===== src/rtl/rs232_sim_chan.sv =====
// RS232 channel model: FIFO-fed serializer on TX, sampling deserializer on RX.
// Frame format (data bits, parity, stop bits) and bit rate are set by parameters.
//
// state   | meaning
// --------+---------------------------------------------------
// S_IDLE  | line high; TX pops FIFO / RX waits for a start edge
// S_START | start bit (TX drives low, RX re-checks at mid-bit)
// S_DATA  | data bits, LSB first
// S_PAR   | parity bit (unused when PARITY = 0)
// S_STOP  | stop bit(s); RX strobes its result at mid-bit
module rs232_sim_chan #(
    parameter int CLK_HZ    = 50000000,
    parameter int BAUD      = 115200,
    parameter int DATA_BITS = 8,
    parameter int PARITY    = 0,
    parameter int STOP_BITS = 1,
    parameter int TX_DEPTH  = 16
) (
    input  logic                        CLK_50MHZ,
    input  logic                        RST,
    output logic                        TX,
    input  logic                        RX,
    input  logic [DATA_BITS-1:0]        tx_data,
    input  logic                        tx_valid,
    output logic                        tx_ready,
    output logic [$clog2(TX_DEPTH):0]   tx_level,
    output logic                        tx_busy,
    output logic [DATA_BITS-1:0]        rx_data,
    output logic                        rx_valid,
    output logic                        rx_frame_err,
    output logic                        rx_parity_err
);

    localparam int DIV = CLK_HZ / BAUD;
    localparam int AW  = $clog2(TX_DEPTH);
    localparam int CW  = $clog2(STOP_BITS * DIV) + 1;
    localparam logic [CW-1:0] BIT_LOAD  = CW'(DIV - 1);
    localparam logic [CW-1:0] STOP_LOAD = CW'(STOP_BITS * DIV - 1);
    localparam logic [CW-1:0] HALF_LOAD = CW'(DIV / 2);
    localparam logic [2:0]    LAST_BIT  = 3'(DATA_BITS - 1);
    localparam logic          PAR_ODD   = (PARITY == 1);
    localparam logic          HAS_PAR   = (PARITY != 0);

    typedef enum logic [2:0] {S_IDLE, S_START, S_DATA, S_PAR, S_STOP} state_t;

    logic [DATA_BITS-1:0] fifo_mem [TX_DEPTH];
    logic [AW-1:0]        wr_ptr, rd_ptr;
    logic [AW:0]          fifo_cnt;
    logic                 push, pop;

    state_t               tx_state, tx_next;
    logic [CW-1:0]        tx_cnt;
    logic [2:0]           tx_idx;
    logic [DATA_BITS-1:0] tx_shift;
    logic                 tx_par;
    logic                 tx_tc;

    assign tx_ready = (fifo_cnt != (AW+1)'(TX_DEPTH));
    assign tx_level = fifo_cnt;
    assign push     = tx_valid && tx_ready;
    assign pop      = (tx_state == S_IDLE) && (fifo_cnt != '0);

    always_ff @(posedge CLK_50MHZ) begin
        if (push && !RST)
            fifo_mem[wr_ptr] <= tx_data;
    end

    always_ff @(posedge CLK_50MHZ) begin
        if (RST) begin
            wr_ptr   <= '0;
            rd_ptr   <= '0;
            fifo_cnt <= '0;
        end else begin
            if (push) wr_ptr <= wr_ptr + AW'(1);
            if (pop)  rd_ptr <= rd_ptr + AW'(1);
            if (push && !pop)
                fifo_cnt <= fifo_cnt + (AW+1)'(1);
            else if (pop && !push)
                fifo_cnt <= fifo_cnt - (AW+1)'(1);
        end
    end

    assign tx_tc = (tx_cnt == '0);

    always_comb begin
        tx_next = tx_state;
        case (tx_state)
            S_IDLE:  if (pop) tx_next = S_START;
            S_START: if (tx_tc) tx_next = S_DATA;
            S_DATA:  if (tx_tc && tx_idx == LAST_BIT) tx_next = HAS_PAR ? S_PAR : S_STOP;
            S_PAR:   if (tx_tc) tx_next = S_STOP;
            S_STOP:  if (tx_tc) tx_next = S_IDLE;
            default: tx_next = S_IDLE;
        endcase
    end

    always_ff @(posedge CLK_50MHZ) begin
        if (RST) begin
            tx_state <= S_IDLE;
            tx_cnt   <= '0;
            tx_idx   <= '0;
            tx_shift <= '0;
            tx_par   <= 1'b0;
        end else begin
            tx_state <= tx_next;
            if (pop) begin
                tx_shift <= fifo_mem[rd_ptr];
                tx_par   <= (^fifo_mem[rd_ptr]) ^ PAR_ODD;
                tx_cnt   <= BIT_LOAD;
                tx_idx   <= '0;
            end else if (tx_state != S_IDLE) begin
                if (tx_tc) begin
                    tx_cnt <= (tx_next == S_STOP) ? STOP_LOAD : BIT_LOAD;
                    if (tx_state == S_DATA) begin
                        tx_shift <= tx_shift >> 1;
                        tx_idx   <= tx_idx + 3'd1;
                    end
                end else begin
                    tx_cnt <= tx_cnt - CW'(1);
                end
            end
        end
    end

    always_comb begin
        TX = 1'b1;
        case (tx_state)
            S_START: TX = 1'b0;
            S_DATA:  TX = tx_shift[0];
            S_PAR:   TX = tx_par;
            default: TX = 1'b1;
        endcase
    end

    assign tx_busy = (tx_state != S_IDLE);

    logic [1:0]           rx_sync;
    logic                 rx_s;
    state_t               rx_state, rx_next;
    logic [CW-1:0]        rx_cnt;
    logic [2:0]           rx_idx;
    logic [DATA_BITS-1:0] rx_shift;
    logic                 rx_perr;
    logic                 rx_armed;
    logic                 rx_tc;

    assign rx_s  = rx_sync[1];
    assign rx_tc = (rx_cnt == '0);

    always_comb begin
        rx_next = rx_state;
        case (rx_state)
            S_IDLE:  if (!rx_s && rx_armed) rx_next = S_START;
            S_START: if (rx_tc) rx_next = rx_s ? S_IDLE : S_DATA;
            S_DATA:  if (rx_tc && rx_idx == LAST_BIT) rx_next = HAS_PAR ? S_PAR : S_STOP;
            S_PAR:   if (rx_tc) rx_next = S_STOP;
            S_STOP:  if (rx_tc) rx_next = S_IDLE;
            default: rx_next = S_IDLE;
        endcase
    end

    always_ff @(posedge CLK_50MHZ) begin
        if (RST) begin
            rx_sync       <= 2'b11;
            rx_state      <= S_IDLE;
            rx_cnt        <= '0;
            rx_idx        <= '0;
            rx_shift      <= '0;
            rx_perr       <= 1'b0;
            rx_armed      <= 1'b1;
            rx_data       <= '0;
            rx_valid      <= 1'b0;
            rx_frame_err  <= 1'b0;
            rx_parity_err <= 1'b0;
        end else begin
            rx_sync  <= {rx_sync[0], RX};
            rx_state <= rx_next;
            rx_valid <= 1'b0;
            if (rx_state == S_IDLE) begin
                rx_cnt  <= HALF_LOAD;
                rx_idx  <= '0;
                rx_perr <= 1'b0;
            end else if (rx_tc) begin
                rx_cnt <= BIT_LOAD;
            end else begin
                rx_cnt <= rx_cnt - CW'(1);
            end
            if (rx_state == S_DATA && rx_tc) begin
                rx_shift <= {rx_s, rx_shift[DATA_BITS-1:1]};
                rx_idx   <= rx_idx + 3'd1;
            end
            if (rx_state == S_PAR && rx_tc)
                rx_perr <= (^rx_shift) ^ rx_s ^ PAR_ODD;
            if (rx_state == S_STOP && rx_tc) begin
                rx_valid      <= 1'b1;
                rx_data       <= rx_shift;
                rx_frame_err  <= !rx_s;
                rx_parity_err <= rx_perr;
            end
            // a low stop bit disarms start detection until the line is seen idle
            if (rx_state == S_STOP && rx_tc && !rx_s)
                rx_armed <= 1'b0;
            else if (rx_s)
                rx_armed <= 1'b1;
        end
    end

endmodule


===== config.mk =====
export PLATFORM = asap7
export DESIGN_NAME = rs232_sim_chan
export DESIGN_NICKNAME = d
export VERILOG_FILES = /design/src/rtl/rs232_sim_chan.sv
export SDC_FILE = /design/constraint.sdc
export NUM_CORES = 1
export LEC_CHECK = 0
export BUFFER_PORTS_ARGS = -buffer_cell BUFx4_ASAP7_75t_R
export CORE_ASPECT_RATIO = 0.75
export CORE_UTILIZATION = 40
export CORNER = BC
export CTS_CLUSTER_DIAMETER = 20
export DETAILED_ROUTE_END_ITERATION = 8
export HOLD_SLACK_MARGIN = 2.0
export PLACE_DENSITY_LB_ADDON = 0.08
export SYNTH_ARGS = -nofsm -noshare
export SYNTH_HDL_FRONTEND = slang
export SYNTH_SLANG_ARGS = --single-unit

===== constraint.sdc =====
# times in ps, capacitances in fF
create_clock -name CLK_50MHZ -period 490 [get_ports CLK_50MHZ]
set_input_delay 0 -clock CLK_50MHZ [delete_from_list [all_inputs] [get_ports CLK_50MHZ]]
set_output_delay 0 -clock CLK_50MHZ [all_outputs]
set_load 5 [all_outputs]

==> results of run 1 <==
==> cells by family (layout without fill, tap and decap cells) <==
| logic type | Yosys count | after routing | share of synthesized area, % |
|---|---|---|---|
| fa+ha+maj | 2 | 2 | 0.237 |
| simple gates | 371 | 371 | 23.6 |
| buf+inv | 121 | 130 | 5.66 |
| xor+xnor | 32 | 32 | 3.65 |
| compound gates | 325 | 325 | 23.7 |
| flops | 209 | 209 | 43.1 |
==> cells in the final DEF, fill, tap and decap left out, types with 2 or more instances in the layout <==
master and n:
BUFx2 36, OA21x2 126, DFFHQNx1 209, AOI22x1 2
AO22x1 30, AND3x1 30, BUFx12 3, NAND2x1 133
AND3x2 2, OR2x2 8, AND5x1 3, OR4x1 3
AOI21x1 16, AND2x4 3, OA211x2 30, BUFx8 3
BUFx3 2, BUFx4 30, AO21x1 108, XOR2x2 4
NOR2x1 59, BUFx4f 3, NAND2x2 2, OAI21x1 10
OR3x1 28, NAND3x1 2, XNOR2x1 2, AND4x1 5
XNOR2x2 26, AND2x2 90, BUFx16f 10, INVx1 40
==> worst register-to-register path, delay by kind of cell, from the launching register on <==
family | cells | stage delay [ps]
simple gates | 2 | 38
flops | 1 | 40
buf+inv | 2 | 96
compound gates | 3 | 60
xor+xnor | 3 | 66
==> registers in the layout (all words and copies together) (netlist names), 3 cells and up, named ones only <==
signal	flops
fifo_mem	128
rx_state	3
rx_data	8
rd_ptr	4
rx_shift	8
wr_ptr	4
tx_cnt	10
tx_shift	8
tx_level	5
rx_idx	3
rx_cnt	10
tx_idx	3
tx_state	3
==> metrics by stage <==
step | power (W) | area [µm²] | setup slack [ps] | hold WS, ps
after floorplan | 0.00152 | 141 | 206 | 3.58
after global placement | 0.00160 | 142 | 182 | 21.8
after detailed placement | 0.00160 | 142 | 183 | 21.9
after CTS | 0.00209 | 149 | 181 | 2.54
after global routing | 0.00215 | 149 | 158 | 2.83
final | 0.00208 | 149 | 175 | 4.02
==> final cells by class <==
class	instances	area (µm²)	area share (%)
multi-input combinational	730	72.3	48.4
sequential	209	60.9	40.8
timing repair buffer	68	5.93	3.97
clock buffer	20	4.86	3.25
tap	118	3.44	2.30
inverter	42	1.88	1.26
==> per-layer routing <==
metal  vias up  global-route usage [%]  part of all wire [%]
M6           0                       0                     0
M4          40                    1.47                   4.4
M1        3547                       -                     -
M3         220                    13.2                    42
M7           -                       0                     0
M5           0                   0.966                   1.6
M2        4956                    20.7                    51
==> synthesized netlist by cell type, types with 5 or more instances <==
cell type | number | share of area (%)
XNOR2x2 | 26 | 3.0
AND3x1 | 30 | 1.9
OAI21x1 | 10 | 0.83
NAND2x1 | 133 | 8.2
OA211x2 | 30 | 2.5
BUFx3 | 14 | 0.87
AO21x1 | 108 | 6.7
AND4x1 | 5 | 0.36
AND2x2 | 90 | 5.6
DFFHQNx1 | 209 | 43
OA21x2 | 126 | 9.1
BUFx2 | 63 | 3.3
INVx1 | 40 | 1.2
OR3x1 | 28 | 1.7
AOI21x1 | 16 | 1.3
NOR2x1 | 59 | 3.7
AO22x1 | 30 | 2.8
OR2x2 | 8 | 0.50
==> report_power, final <==
part | internal, W | total (W) | switching (W)
sequential | 0.000772 | 0.000837 | 0.0000649
combinational | 0.000384 | 0.000746 | 0.000361
clock | 0.000272 | 0.000498 | 0.000227
total | 0.00143 | 0.00208 | 0.000653
==> worst min path at each step <==
| stage | startpoint | end | slack [ps] | cells after the start |
|---|---|---|---|---|
| floorplan | tx_data[0] | fifo_mem[13][0] | 4 | 1 |
| global placement | RX | rx_sync[0] | 22 | 2 |
| detailed placement | RX | rx_sync[0] | 22 | 2 |
| CTS | tx_data[5] | fifo_mem[12][5] | 3 | 4 |
| global route | tx_data[4] | fifo_mem[14][4] | 3 | 4 |
| finish | tx_data[0] | fifo_mem[10][0] | 4 | 4 |
==> what timing repair did <==
| item | CTS | global route |
|---|---|---|
| hold endpoints to repair | 151 | 5 |
| hold buffers | 32 | 3 |
| endpoints found under the setup margin | 0 | 0 |
| setup buffers | 0 | 0 |
==> impl_metrics.toml, run 1 <==
[worst_setup_path]
crit_buf_inv = 2
r2r_slack_ps = 175
crit_fanout = 41
cp-end-kind = "flop"
cp.depth = 10
crit_family = "buffers and inverters"
cp-start-kind = "flop"
slowest_stage = "INVx1"
worstPathCellList = "INVx1, BUFx6f, AO21x1, AO22x1, OR3x1, AND2x2, XOR2x2, XNOR2x2, XNOR2x1, AOI21x1"
crit_arrival_ps = 361
cp-endpoint = "tx_par"
reg2reg_depth = 10
crit_type = "flop to flop"
slowest_delay_ps = 52
cp.required_ps = 537
worst_r2r_endpoint = "tx_par"

[logic_synthesis]
syn_avg_cell_area_um2 = 0.133
ys_types = 38
synth_nets = 1073
synth-seq-area-share_pct = 43.1
async_flop_share_pct = 0
synth_area_um2 = 141
synthFlopType = "DFFHQNx1"
ys_ff_latch = 209
synthCells = 1060
yosys_warnings = 1

[finish]
area_growth_pct = 5.75
n_fill_cell = 1702
fin_util_pct = 43.3
layoutNonFillerInstCount = 1187
antenna_cells = 0
drive_gt1_share_pct = 36.0
final_nets = 1077

[global_routing]
grt.total_usage_pct = 7.40
grt_pass1_wl_mm = 4.21
grt_max_degree = 65
grt_pass1_vias = 7900
overflow = 0

[power]
p_per_area_nw_per_um2 = 13900
p_leak_nw = 102
vdd_drop_max_v = 0.00609

[clock_tree]
clkTransAtPathRegs_ps = 14
clk_latency_ps = 61
htree_levels = 1
clk_path_buf_depth = 3
root_buffer = "BUFx8"
cts_tree = "built"
cts_resized = 0
cts_sinks = 209
cts_buffers = 13

[drt]
drc = 0
firstDrtPassIters = 3
wire_per_inst_um = 2.26
antenna_left = 0
route.m4.wl_um = 119
num_vias = 8763
m3WireLength_mm = 1.14
wirelength_m2_mm = 1.38
first_iter_violations = 167
post_drt_via_cell_ratio = 7.38
wirelength_mm = 2.68

[timing]
drv_slew = 0
min_period_over_period_pct = 64.2
hold_viol_final = 0
relSlewSlack_pct = 55.6
fmax_mhz = 3180
finalCriticalPeriod_ps = 315
setup_viol = 0
worst_pin_slew_ps = 142
rsz0062_at_grt = "false"
setup_tns_ps = 0
fin_worst_skew_ps = 5.06

[floorplanning]
core_um2 = 345
ioPinCount = 31
num_rows = 59
die_h_um = 18.3
die_w_um = 23.7
start_util_pct = 41.0
die_area_um2 = 433

[placement]
routabilityCongestion = 0.566
hpwl_mm = 1.69
dp.cells = 1132
portBuffers = 30

[run]
cap_viol_max_count = 0

[status]
status = "finished, final reports clean"

[hold_path]
hold_class = "input port to flop"
(Power assumes the default switching activity.)
==> run 2: changes to the inputs <==
--- a/config.mk
+++ b/config.mk
@@ -5,6 +5,7 @@
 export SDC_FILE = /design/constraint.sdc
 export NUM_CORES = 1
 export LEC_CHECK = 0
+export ABC_AREA = 1
 export BUFFER_PORTS_ARGS = -buffer_cell BUFx4_ASAP7_75t_R
 export CORE_ASPECT_RATIO = 0.75
 export CORE_UTILIZATION = 40
==> constraint.sdc (replaced) <==
# times in ps, capacitances in fF
create_clock -name CLK_50MHZ -period 320 [get_ports CLK_50MHZ]
set_input_delay 0 -clock CLK_50MHZ [delete_from_list [all_inputs] [get_ports CLK_50MHZ]]
set_output_delay 0 -clock CLK_50MHZ [all_outputs]
set_load 5 [all_outputs]
==> run 2 against run 1 <==
Synthesized area up 8.2%. Highest routed layer unchanged. Sequential power grew 64%. First-iteration DRC count is 28% lower. Critical endpoint is now fifo_mem[6][1]. Largest cell class unchanged. Global-route usage is 0.18 points higher. Clock power increased by 47%. Sequential share of layout area is 2.9 points lower. Sequential cell count is the same. Critical path type unchanged. Synthesized cell count rose by 8.3%. Critical path depth decreased by 2. Clock-buffer cell count did not move.
==> impl_metrics.toml, run 2 <==
[status]
status = "finished, final reports clean"

[clock_tree]
clkTransAtPathRegs_ps = 22
cts_buffers = 13
cts_resized = 0
cts_sinks = 209
root_buffer = "BUFx8"
htree_levels = 1
clk_latency_ps = 63
clk_path_buf_depth = 3
cts_tree = "built"

[finish]
mostFrequentLayoutCell = "DFFHQNx1"
top_regs = "fifo_mem x128, rx_cnt x10, tx_cnt x10"
fin_util_pct = 42.6
largest_reg_flops = 128
final_cell_mix = "DFFHQNx1, NAND2x1, OA21x2, AOI21x1, INVx1"
area_growth_pct = 5.15
top_register = "fifo_mem"
n_fill_cell = 1881
drive_gt1_share_pct = 27.5
final_nets = 1176
layoutNonFillerInstCount = 1292
antenna_cells = 0

[worst_setup_path]
r2r_start = "tx_level[2]"
crit_fanout = 16
cp-end-kind = "flop"
cp_common_cell = "AND2x4"
crit_type = "flop to flop"
worst_r2r_endpoint = "fifo_mem[6][1]"
worstPathCellList = "AND2x4, AND3x2, AOI21x1, AND2x4, AND3x1, NAND2x2, NAND2x1, OA21x2"
crit_arrival_ps = 338
slowest_stage = "AND3x1"
r2r_slack_ps = 33
reg2reg_depth = 8
slowest_delay_ps = 53
cp.required_ps = 371
cp-start-kind = "flop"

[global_routing]
grt_max_degree = 51
grt_pass1_wl_mm = 4.55
grt.total_usage_pct = 7.58
overflow = 0
grt_pass1_vias = 8275

[timing]
fin_worst_skew_ps = 7.57
relSlewSlack_pct = 58.4
rsz0062_at_grt = "false"
min_period_over_period_pct = 89.7
setup_viol = 0
hold_viol_final = 0
finalCriticalPeriod_ps = 287
fmax_mhz = 3480
setup_tns_ps = 0
worst_pin_slew_ps = 133
drv_slew = 0

[drt]
firstDrtPassIters = 3
num_vias = 9410
wirelength_mm = 2.92
wire_per_inst_um = 2.26
route.m4.wl_um = 143
wirelength_m2_mm = 1.50
first_iter_violations = 120
m3WireLength_mm = 1.23
post_drt_via_cell_ratio = 7.28
drc = 0
antenna_left = 0

[logic_synthesis]
synth_top_area_cell = "DFFHQNx1"
async_flop_share_pct = 0
synth_most_common_cell = "DFFHQNx1"
synth_nets = 1161
ys_ff_latch = 209
ys_types = 39
synth_area_um2 = 153
syn_avg_cell_area_um2 = 0.133
synthCells = 1148
synthFlopType = "DFFHQNx1"
synth_top_area_share_pct = 39.9
ys_top_cells_by_area = "DFFHQNx1, NAND2x1, OA21x2"
synth-seq-area-share_pct = 39.9
synth_common_cells = "DFFHQNx1, NAND2x1, OA21x2"
yosys_warnings = 1

[placement]
routabilityCongestion = 0.549
hpwl_mm = 1.89
portBuffers = 30
dp.cells = 1248

[floorplanning]
num_rows = 62
die_h_um = 18.9
die_w_um = 24.6
core_um2 = 377
die_area_um2 = 465
start_util_pct = 40.6
ioPinCount = 31

[power]
p_leak_nw = 104
p_per_area_nw_per_um2 = 23200
vdd_drop_max_v = 0.00857
power_w = 0.00373

[hold_path]
hold-path-cell-count = 4
hold_start = "tx_data[7]"
hold_class = "input port to flop"
holdPathEnd = "fifo_mem[9][7]"

[run]
cap_viol_max_count = 0
run 2: cell types whose count changed after synthesis, moves of 32 or more:
cell	previous run	this run
AO21x1	108	54
BUFx2	63	28
AND2x2	90	32
INVx1	40	81
AOI21x1	16	123
OAI21x1	10	42
NAND2x1	133	197
run 2: logic make-up (layout without fill, tap and decap cells):
group	count (synthesis)	after routing	share of synthesized area (%)
compound gates	389	389	28.1
simple gates	372	372	22.7
xor+xnor	23	23	2.43
flops	209	209	39.9
buf+inv	154	174	6.84
fa+ha+maj	1	1	0.134
run 2: worst max path at each step:
stage | to | from | slack (ps)
CTS | fifo_mem[6][1] | tx_level[2] | 40
global placement | fifo_mem[6][1] | tx_level[2] | 39
detailed placement | fifo_mem[6][1] | tx_level[2] | 36
finish | fifo_mem[6][1] | tx_level[2] | 33
global route | fifo_mem[6][3] | tx_level[2] | 24
floorplan | tx_level[3] | tx_level[2] | 56
run 2: critical path, delay by kind of cell, from the launching register on:
kind,cells,cell delay [ps]
and+or+nand+nor,6,166
AOI/OAI and AO/OA,2,48
DFF,1,48
run 2: layer usage:
layer | part of all wire, % | track usage [%] | vias up
M5 | 1.7 | 0.965 | 0
M4 | 4.9 | 1.49 | 34
M3 | 42 | 13.2 | 266
M1 | - | - | 3798
M2 | 51 | 21.4 | 5312
M6 | 0 | 0 | 0
M7 | 0 | 0 | -
run 2: what timing repair did:
| item | in CTS | in global routing |
|---|---|---|
| hold buffers | 24 | 0 |
| hold endpoints to repair | 155 | 0 |
| setup buffers | 0 | 0 |
run 2: stage by stage:
step	setup slack [ps]	hold WS [ps]	area [µm²]
6_report	33.0	3.49	161
5_1_grt	23.5	2.61	161
4_1_cts	40.0	3.32	161
3_5_place_dp	35.6	21.9	154
3_3_place_gp	39.0	21.8	154
2_1_floorplan	56.1	4.55	153
run 2: area by class of cell:
| cell class | instances | area, µm² | area share [%] |
|---|---|---|---|
| clock buffers | 20 | 4.53 | 2.82 |
| well taps | 124 | 3.62 | 2.25 |
| multi-input cells | 785 | 81.5 | 50.7 |
| flip-flops and latches | 209 | 61.0 | 37.9 |
| inverters | 84 | 3.78 | 2.35 |
| repair buffers | 70 | 6.39 | 3.97 |
run 2: where the power goes:
group	internal [W]	leakage, nW	total [W]	switching (W)
clock	0.000383	4.34	0.000730	0.000347
combinational	0.000719	69.7	0.00163	0.000914
sequential	0.00125	30.1	0.00137	0.000123
total	0.00235	104	0.00373	0.00138
